===== config.mk =====
export PLATFORM = ihp-sg13g2
export DESIGN_NAME = load_store_unit_flat
export DESIGN_NICKNAME = d
export VERILOG_FILES = /design/src/rtl/lsu_pkg.sv /design/src/rtl/load_store_unit_if.sv /design/src/rtl/lsu_align.sv /design/src/rtl/load_store_unit.sv /design/src/flat_wrapper.sv
export SDC_FILE = /design/constraint.sdc
export NUM_CORES = 1
export LEC_CHECK = 0
export BUFFER_PORTS_ARGS = -buffer_cell sg13g2_buf_2
export CAP_MARGIN = 40
export CORE_MARGIN = 22
export CORE_UTILIZATION = 55
export DETAILED_ROUTE_END_ITERATION = 16
export GPL_TIMING_DRIVEN = 1
export PLACE_DENSITY = 0.84
export SETUP_SLACK_MARGIN = 0.4
export SYNTH_ARGS = -nofsm -noshare
export SYNTH_HDL_FRONTEND = slang
export SYNTH_SLANG_ARGS = --single-unit

===== constraint.sdc =====
create_clock -name clk -period 3.05 [get_ports clk]
set_clock_uncertainty 0.05 [all_clocks]
set_input_delay 0.7625 -clock clk [delete_from_list [all_inputs] [get_ports clk]]
set_output_delay 0.7625 -clock clk [all_outputs]
set_load 0.005 [all_outputs]

===== src/rtl/lsu_pkg.sv =====
// Shared encodings for the load/store unit: funct3 codes, FSM states, lane-select widths
// and the request-qualification helpers used at acceptance.
package lsu_pkg;

  localparam logic [2:0] F3_B  = 3'd0;
  localparam logic [2:0] F3_H  = 3'd1;
  localparam logic [2:0] F3_W  = 3'd2;
  localparam logic [2:0] F3_BU = 3'd4;
  localparam logic [2:0] F3_HU = 3'd5;

  localparam int BYTE_SEL_W = 2;
  localparam int HALF_SEL_W = 1;

  typedef enum logic [2:0] {
    S_IDLE,
    S_RD_ISSUE,
    S_RD_WAIT,
    S_WR_ISSUE,
    S_RESP
  } lsu_state_e;

  typedef struct packed {
    logic       write;
    logic [2:0] funct3;
  } lsu_op_t;

  function automatic logic f3_unsupported(input logic write, input logic [2:0] f3);
    if (write) return (f3 > F3_W);
    return !(f3 == F3_B || f3 == F3_H || f3 == F3_W || f3 == F3_BU || f3 == F3_HU);
  endfunction

  function automatic logic misaligned(input logic [2:0] f3, input logic [BYTE_SEL_W-1:0] lo);
    case (f3[1:0])
      2'd1:    return lo[0];
      2'd2:    return (lo != '0);
      default: return 1'b0;
    endcase
  endfunction

endpackage


===== src/rtl/load_store_unit_if.sv =====
// Core-side request/response and data-memory bus of the load/store unit.
// master = core + memory environment, slave = the LSU.
interface load_store_unit_if #(
  parameter int ADDRSIZE = 5,
  parameter int WORDSIZE = 32
);
  logic                  reqValid;
  logic                  reqReady;
  logic                  reqWrite;
  logic [2:0]            reqFunct3;
  logic [ADDRSIZE+1:0]   reqAddr;
  logic [WORDSIZE-1:0]   reqWdata;

  logic                  respValid;
  logic [WORDSIZE-1:0]   respData;
  logic                  respErr;

  logic                  memRead;
  logic                  memWrite;
  logic [ADDRSIZE-1:0]   memAddress;
  logic [WORDSIZE-1:0]   memWriteData;
  logic [WORDSIZE-1:0]   memReadData;

  modport master (
    output reqValid, reqWrite, reqFunct3, reqAddr, reqWdata, memReadData,
    input  reqReady, respValid, respData, respErr,
           memRead, memWrite, memAddress, memWriteData
  );

  modport slave (
    input  reqValid, reqWrite, reqFunct3, reqAddr, reqWdata, memReadData,
    output reqReady, respValid, respData, respErr,
           memRead, memWrite, memAddress, memWriteData
  );
endinterface


===== src/rtl/lsu_align.sv =====
// Combinational lane logic: load extraction (sign/zero extend) and sub-word store merge
// into the word read back from memory.
module lsu_align
  import lsu_pkg::*;
#(
  parameter int WORDSIZE = 32
) (
  input  logic [2:0]            funct3,
  input  logic [BYTE_SEL_W-1:0] addr_lo,
  input  logic [WORDSIZE-1:0]   rdata,
  input  logic [WORDSIZE-1:0]   wdata,
  output logic [WORDSIZE-1:0]   load_data,
  output logic [WORDSIZE-1:0]   merge_data
);
  localparam int NUM_LANES = WORDSIZE / 8;

  logic [NUM_LANES-1:0][7:0] rd_lanes, st_lanes, mg_lanes;
  logic [NUM_LANES-1:0]      lane_we;
  logic [HALF_SEL_W-1:0]     half_sel;
  logic [7:0]                ld_byte;
  logic [15:0]               ld_half;

  assign rd_lanes = rdata;
  assign half_sel = addr_lo[BYTE_SEL_W-1 -: HALF_SEL_W];
  assign ld_byte  = rd_lanes[addr_lo];
  assign ld_half  = {rd_lanes[{half_sel, 1'b1}], rd_lanes[{half_sel, 1'b0}]};

  // Store data is replicated across lanes; lane_we picks which lanes replace the old word.
  for (genvar i = 0; i < NUM_LANES; i++) begin : g_lane
    assign lane_we[i]  = (funct3[1:0] == 2'd0) ? (addr_lo == BYTE_SEL_W'(i)) :
                         (funct3[1:0] == 2'd1) ? (half_sel == HALF_SEL_W'(i / 2)) : 1'b1;
    assign st_lanes[i] = (funct3[1:0] == 2'd0) ? wdata[7:0] :
                         (funct3[1:0] == 2'd1) ? wdata[8*(i%2) +: 8] : wdata[8*i +: 8];
    assign mg_lanes[i] = lane_we[i] ? st_lanes[i] : rd_lanes[i];
  end

  assign merge_data = mg_lanes;

  always_comb begin
    load_data = rdata;
    case (funct3)
      F3_B:    load_data = {{(WORDSIZE-8){ld_byte[7]}}, ld_byte};
      F3_BU:   load_data = {{(WORDSIZE-8){1'b0}}, ld_byte};
      F3_H:    load_data = {{(WORDSIZE-16){ld_half[15]}}, ld_half};
      F3_HU:   load_data = {{(WORDSIZE-16){1'b0}}, ld_half};
      default: ;
    endcase
  end

endmodule


===== src/rtl/load_store_unit.sv =====
// Single-outstanding load/store unit: RISC-V byte/half/word access with read-modify-write
// sub-word stores. Define LSU_MISALIGN_TRAP_EN to reject misaligned half/word accesses.
module load_store_unit
  import lsu_pkg::*;
#(
  parameter int ADDRSIZE = 5,
  parameter int WORDSIZE = 32
) (
  input logic              clk,
  input logic              rst_n,
  load_store_unit_if.slave bus
);
  lsu_state_e          state_q, state_d;
  lsu_op_t             op_q, op_d;
  logic [ADDRSIZE+1:0] addr_q, addr_d;
  logic [WORDSIZE-1:0] wr_data_q, wr_data_d;
  logic [WORDSIZE-1:0] resp_data_q, resp_data_d;
  logic                err_q, err_d;
  logic                req_err;
  logic [WORDSIZE-1:0] load_data, merge_data;

`ifdef LSU_MISALIGN_TRAP_EN
  assign req_err = f3_unsupported(bus.reqWrite, bus.reqFunct3) ||
                   misaligned(bus.reqFunct3, bus.reqAddr[1:0]);
`else
  assign req_err = f3_unsupported(bus.reqWrite, bus.reqFunct3);
`endif

  // wr_data_q holds the raw store data until RD_WAIT replaces it with the merged word.
  lsu_align #(.WORDSIZE(WORDSIZE)) u_align (
    .funct3     (op_q.funct3),
    .addr_lo    (addr_q[1:0]),
    .rdata      (bus.memReadData),
    .wdata      (wr_data_q),
    .load_data  (load_data),
    .merge_data (merge_data)
  );

  always_comb begin
    state_d     = state_q;
    op_d        = op_q;
    addr_d      = addr_q;
    wr_data_d   = wr_data_q;
    resp_data_d = resp_data_q;
    err_d       = err_q;
    case (state_q)
      S_IDLE: begin
        if (bus.reqValid) begin
          op_d        = '{write: bus.reqWrite, funct3: bus.reqFunct3};
          addr_d      = bus.reqAddr;
          wr_data_d   = bus.reqWdata;
          resp_data_d = '0;
          err_d       = req_err;
          if (req_err)                                   state_d = S_RESP;
          else if (bus.reqWrite && bus.reqFunct3 == F3_W) state_d = S_WR_ISSUE;
          else                                           state_d = S_RD_ISSUE;
        end
      end
      S_RD_ISSUE: state_d = S_RD_WAIT;
      S_RD_WAIT: begin
        if (op_q.write) begin
          wr_data_d = merge_data;
          state_d   = S_WR_ISSUE;
        end else begin
          resp_data_d = load_data;
          state_d     = S_RESP;
        end
      end
      S_WR_ISSUE: state_d = S_RESP;
      S_RESP:     state_d = S_IDLE;
      default:    state_d = S_IDLE;
    endcase
  end

  always_ff @(posedge clk or negedge rst_n) begin
    if (!rst_n) begin
      state_q     <= S_IDLE;
      op_q        <= '0;
      addr_q      <= '0;
      wr_data_q   <= '0;
      resp_data_q <= '0;
      err_q       <= 1'b0;
    end else begin
      state_q     <= state_d;
      op_q        <= op_d;
      addr_q      <= addr_d;
      wr_data_q   <= wr_data_d;
      resp_data_q <= resp_data_d;
      err_q       <= err_d;
    end
  end

  // Strobes decode straight from the state register so reset drops them asynchronously.
  assign bus.reqReady     = (state_q == S_IDLE);
  assign bus.respValid    = (state_q == S_RESP);
  assign bus.respErr      = (state_q == S_RESP) && err_q;
  assign bus.respData     = (state_q == S_RESP) ? resp_data_q : '0;
  assign bus.memRead      = (state_q == S_RD_ISSUE);
  assign bus.memWrite     = (state_q == S_WR_ISSUE);
  assign bus.memAddress   = addr_q[ADDRSIZE+1:2];
  assign bus.memWriteData = (state_q == S_WR_ISSUE) ? wr_data_q : '0;

endmodule

===== src/flat_wrapper.sv =====
// flat-port wrapper written by rule: the top's interface ports become plain ports
module load_store_unit_flat import lsu_pkg::*;
#(
  parameter int ADDRSIZE = 5,
  parameter int WORDSIZE = 32
)
  (clk, rst_n, bus_reqValid, bus_reqWrite, bus_reqFunct3, bus_reqAddr, bus_reqWdata, bus_memReadData, bus_reqReady, bus_respValid, bus_respData, bus_respErr, bus_memRead, bus_memWrite, bus_memAddress, bus_memWriteData);
  load_store_unit_if #(.ADDRSIZE(ADDRSIZE), .WORDSIZE(WORDSIZE)) bus_i ();
  input logic clk;
  input logic rst_n;
  input wire logic [$bits(bus_i.reqValid)-1:0] bus_reqValid;
  input wire logic [$bits(bus_i.reqWrite)-1:0] bus_reqWrite;
  input wire logic [$bits(bus_i.reqFunct3)-1:0] bus_reqFunct3;
  input wire logic [$bits(bus_i.reqAddr)-1:0] bus_reqAddr;
  input wire logic [$bits(bus_i.reqWdata)-1:0] bus_reqWdata;
  input wire logic [$bits(bus_i.memReadData)-1:0] bus_memReadData;
  output wire logic [$bits(bus_i.reqReady)-1:0] bus_reqReady;
  output wire logic [$bits(bus_i.respValid)-1:0] bus_respValid;
  output wire logic [$bits(bus_i.respData)-1:0] bus_respData;
  output wire logic [$bits(bus_i.respErr)-1:0] bus_respErr;
  output wire logic [$bits(bus_i.memRead)-1:0] bus_memRead;
  output wire logic [$bits(bus_i.memWrite)-1:0] bus_memWrite;
  output wire logic [$bits(bus_i.memAddress)-1:0] bus_memAddress;
  output wire logic [$bits(bus_i.memWriteData)-1:0] bus_memWriteData;
  assign bus_i.reqValid = bus_reqValid;
  assign bus_i.reqWrite = bus_reqWrite;
  assign bus_i.reqFunct3 = bus_reqFunct3;
  assign bus_i.reqAddr = bus_reqAddr;
  assign bus_i.reqWdata = bus_reqWdata;
  assign bus_i.memReadData = bus_memReadData;
  assign bus_reqReady = bus_i.reqReady;
  assign bus_respValid = bus_i.respValid;
  assign bus_respData = bus_i.respData;
  assign bus_respErr = bus_i.respErr;
  assign bus_memRead = bus_i.memRead;
  assign bus_memWrite = bus_i.memWrite;
  assign bus_memAddress = bus_i.memAddress;
  assign bus_memWriteData = bus_i.memWriteData;
  load_store_unit #(.ADDRSIZE(ADDRSIZE), .WORDSIZE(WORDSIZE)) u_core (.clk(clk), .rst_n(rst_n), .bus(bus_i));
endmodule

# [Word level (Yosys, flattened, before mapping)]
# Cells that the tools add are included.
[totals] word_cells=94 regBits=79 output_inout_bits=74 inputBits=78
[op_classes] mux=38 n_reduce_logical=19 order_cmp=4 n_bitwise=1 n_eq_ne=22
[op_table] operator="2-to-1 mux 32 bit" count=6
[op_table] operator="one-hot mux 32 bit (2 select lines)" count=2
[op_table] operator="one-hot mux 32 bit (4 select lines)" count=1
[op_table] operator="2-to-1 mux 8 bit" count=14
[op_table] operator="binary-select mux 8 bit (select 2 bit)" count=1
[op_table] operator="AND reduction 4 bit" count=4
[op_table] operator="equality test 3 bit, second input constant" count=5
[op_table] operator="one-hot mux 3 bit (4 select lines)" count=1
[op_table] operator="equality test 3 x 1 -> 1 bit, second input constant" count=3
[op_table] operator="equality test 3 x 2 -> 1 bit, second input constant" count=3
[op_table] operator="zero test 3 bit" count=3
[op_table] operator="less-than comparator 2 x 3 -> 1 bit, second input constant" count=3
[op_table] operator="2-to-1 mux 1 bit" count=9
[op_table] operator="2-to-1 mux 3 bit" count=3
[op_table] operator="!= test 4 bit, second input constant" count=2
[op_table] operator="!= test 2 bit, second input constant" count=3
[op_table] operator="equality test 2 x 1 -> 1 bit, second input constant" count=2
[op_table] operator="equality test 2 bit, second input constant" count=2
[op_table] operator="zero test 2 bit" count=2
[op_table] operator="logical OR 1 bit" count=4
[op_table] operator="> comparator 3 x 2 -> 1 bit, second input constant" count=1
[op_table] operator="!= test 3 bit, second input constant" count=1
[op_table] operator="AND reduction 3 bit" count=1
[op_table] operator="logical AND 1 bit" count=2
[op_table] operator="6 further kinds" count=6

# [Logic depth before layout (Yosys ltp)]
[logic_depth] ltp_word=10 ltp_mapped=8 mapped_depth_nobuf=5

# [Modules after synthesis]
# A second synthesis with hierarchy kept.
[unflattened] cells_unflattened=606 area_unflattened_um2=9775.5
[by_module_without_submodules] mod="load_store_unit" cells_each=376 area_each_um2=7319.3 instances=1 seq_area_each_um2=3870.1
[by_module_without_submodules] mod="lsu_align" cells_each=230 area_each_um2=2456.2 instances=1 seq_area_each_um2=0.0

# [Worst setup path after synthesis]
# No wires, ideal clock.
[synth_path] kind="flip-flop to output port" startpoint="reg u_core.state_q[1]" endpoint="out bus_respData[21]" required_time_ps=2237 stages_incl_launch_ff=7 t_arrival_ps=816 slack_ps=1421 n_path_buf=3 path_cell_list="dfrbpq_1 -> buf_8 -> inv_1 -> and3_1 -> buf_1 -> buf_1 -> and2_1"
[synth_between] elab_chain_cells=2
[synth_lines] item="start, declared" line="load_store_unit.sv:13" text="lsu_state_e state_q, state_d;"
[synth_lines] item="start signal, assigned" line="load_store_unit.sv:84" text="state_q <= state_d;"
[synth_lines] item="equality test 3 bit"
[synth_lines] item="named net bus_respValid" line="flat_wrapper.sv:18" text="output wire logic [$bits(bus_i.respValid)-1:0] bus_respValid;"
[synth_lines] item="2-to-1 mux 32 bit" line="load_store_unit.sv:97" text="assign bus.respData = (state_q == S_RESP) ? resp_data_q : '0;"
[synth_lines] item="end, declared" line="flat_wrapper.sv:19" text="output wire logic [$bits(bus_i.respData)-1:0] bus_respData;"
# The timed path passes the listed nets, and every way through them passes these cells.

# [Worst setup path in the final report]
[layout_path] startpoint="reg u_core.state_q[1]" endpoint="out bus_memWriteData[29]"
[layout_between] elab_chain_cells=2
[layout_lines] item="equality test 3 x 2 -> 1 bit" line="load_store_unit.sv:101" text="assign bus.memWriteData = (state_q == S_WR_ISSUE) ? wr_data_q : '0;"
[layout_lines] item="2-to-1 mux 32 bit" line="load_store_unit.sv:101"
[layout_lines] item="end, declared" line="flat_wrapper.sv:24" text="output wire logic [$bits(bus_i.memWriteData)-1:0] bus_memWriteData;"
# Every way passes these cells.

==> flow_metrics.tcl <==
set metrics [dict create \
    slew_violations 0 \
    fanout_violations 1 \
    cts.sinks 79 \
    ys_top_cells_by_area "dfrbpq_1 (44%), mux2_1 (19%), and2_1 (7.6%), a22oi_1 (4.9%), o21ai_1 (4.3%)" \
    metal4_wirelength_mm 1.46 \
    synthToLayoutAreaGrowth_pct 19.7 \
    diodes 0 \
    crit_arrival_ns 1.68 \
    route.detailed.drc 0 \
    cts_buffers 17 \
    hpwl_mm 18.4 \
    grt_overflow 0 \
    gp_congestion 0.582 \
    tns_ns 0 \
    placed_cells 674 \
    antenna_found_initial 0 \
    grt_pass1_wl_mm 32.3 \
    die_y_microns 170 \
    die_area_sq_mm 0.0288 \
    cp.required_ns 2.24 \
    cts_tree "built" \
    clk_pin_slew_ns 0.03 \
    stdcell_count 692 \
    ant_nets 0 \
    ctsLongestPathBuffers 2 \
    cts-root-buf "buf_4" \
    critical_path_peak_fanout 8 \
    mostFrequentLayoutCells "buf_2 (151), mux2_1 (90), dfrbpq_1 (79)" \
    design_area_sq_mm 0.0104 \
    fin_util_pct 66.6 \
    routed_wl_mm 22.2 \
    grt_start_max_net_pins 17 \
    rows 33 \
    ir_worst_vdd_mv 11.6 \
    drt_first_pass_iters 6 \
    final_common_cell "buf_2" \
    startpoint_type "flip-flop" \
    placed_cell_area_sq_mm 0.0100 \
    hold_viol 0 \
    period_minus_slack_ns 2.49 \
    yosysSeqAreaShare_pct 44.5 \
    synth_top_cell_by_area "dfrbpq_1" \
    synth_area_sq_mm 0.00870 \
    violations "max-fanout violations" \
    synth_top_area_share_pct 44.5 \
    cts_setup_buffers 0 \
    timing.hold.ws_ns 0.234 \
    hp-class "flip-flop to flip-flop" \
    wl_metal2_mm 10.9 \
    die_w_microns 170 \
    ys_ff_latch 79 \
    via_per_inst 6.54 \
    cts_hold_buf 0 \
    finalSetupViolations 0 \
    power_density_mw_per_mm2 447 \
    max_freq_mhz 402 \
    worstSetupEndpointType "output pin" \
    relSlewSlack_pct 73.8 \
    worstMarginPinSlew_ns 0.657 \
    post_drt_wl_per_cell_microns 32.1 \
    drtIter0Drc 332 \
    grt.total_usage_pct 10.2 \
    clk_latency_ns 0.34 \
    synth_nets 594 \
    grt_pass1_vias 4493 \
    start_util_pct 55.7 \
    status "finished, violations left" \
    synth.avg_cell_area_sq_um 16.9 \
    synth_warnings 1 \
    cellLeakagePower_nw 397 \
    htree_levels 4 \
    portBuffers 151 \
    fin_crit_sh_pct 81.6 \
    io_pins 152 \
    vias 4528 \
    wl_metal3_mm 9.79 \
    ctsResizeCount 0 \
    finalNetCount 771 \
    synth_cells 516 \
    core_sq_mm 0.0156 \
    drive_gt1_share_pct 25.7 \
    synth.distinct_cells 28 \
    rsz0062_at_grt "false" \
    taps 0 \
    worstSetupPathType "flip-flop to output pin" \
    maxCapViolations 0 \
]
==> flip-flops by register name (all words and copies together) (netlist names) <==
register            count
u_core.err_q            1
u_core.op_q             4
u_core.addr_q           7
u_core.resp_data_q     32
u_core.state_q          3
u_core.wr_data_q       32
==> final timing paths <==
kind / start / to / slack (ns) / cells past startpoint
hold / removal: u_core.wr_data_q[16]$_DFFE_PN0P_ / u_core.wr_data_q[16]$_DFFE_PN0P_ / 0.23 / 2
setup / recovery: u_core.state_q[1]$_DFFE_PN0P_ / bus_memWriteData[29] / 0.56 / 6
setup reg to reg: u_core.state_q[1]$_DFFE_PN0P_ / u_core.resp_data_q[19]$_DFFE_PN0P_ / 1.38 / 9
min in group asynchronous: rst_n / u_core.wr_data_q[24]$_DFFE_PN0P_ / 0.63 / 1
max in group asynchronous: rst_n / u_core.resp_data_q[20]$_DFFE_PN0P_ / 1.78 / 3
hold reg to reg: u_core.wr_data_q[16]$_DFFE_PN0P_ / u_core.wr_data_q[16]$_DFFE_PN0P_ / 0.23 / 2
==> through the flow <==
step	worst slack, ns	power, mW
6_report	0.562	4.65
5_1_grt	0.434	4.87
4_1_cts	0.582	4.64
3_5_place_dp	0.907	3.97
3_3_place_gp	0.983	3.90
2_1_floorplan	1.42	3.54
==> power breakdown <==
group	total [mW]	switching, mW	internal, mW
sequential	2.25	0.215	2.03
clock	0.665	0.269	0.396
combinational	1.74	0.870	0.874
==> cell families after synthesis <==
family          count (synthesis)  synth area share, %
mux                            90                 18.8
flops                          79                 44.5
compound gates                115                 13.9
buf+inv                        62                 6.09
simple gates                  170                 16.7
==> cell usage after synthesis <==
library cell  number
mux2_1            90
nor2_1            13
nor2b_1           10
nand3b_1           1
a21o_1            10
nand2b_1           1
a22oi_1           39
a221oi_1           9
dfrbpq_1          79
and2_1            73
inv_2              1
or2_1              3
buf_1             19
nor3_1             5
a21oi_1           14
nand3_1            4
buf_2             23
buf_8              2
buf_4              4
nor2_2             4
and3_1             1
nor2b_2            2
nor4_1             1
nand2_1           51
a21oi_2            2
nor3_2             1
inv_1             13
o21ai_1           41
==> final cells by class <==
| cell class | instances | area [sq um] |
|---|---|---|
| Timing Repair Buffer | 206 | 1770 |
| Multi-Input combinational cell | 375 | 4300 |
| Clock inverter | 1 | 5.44 |
| Clock buffer | 17 | 392 |
| Sequential cell | 79 | 3870 |
| Inverter | 14 | 78.0 |
| Fill cell | 778 | 5210 |
==> worst max-delay path, stage by stage, from the launching register on <==
cell      delay (ns)
dfrbpq_1        0.22
inv_1           0.11
nor3_1          0.40
buf_1           0.25
buf_1           0.17
and2_1          0.11
buf_2           0.08
==> layer usage <==
layer | vias up | track usage [%] | share of wire [%]
Metal1 | 2209 | - | -
Metal2 | 2111 | 25.5 | 49
Metal3 | 196 | 15.7 | 44
Metal4 | 12 | 0.918 | 6.6
Metal5 | - | 0.0615 | 0.36
No activity file was read; power rests on OpenSTA's default activity.
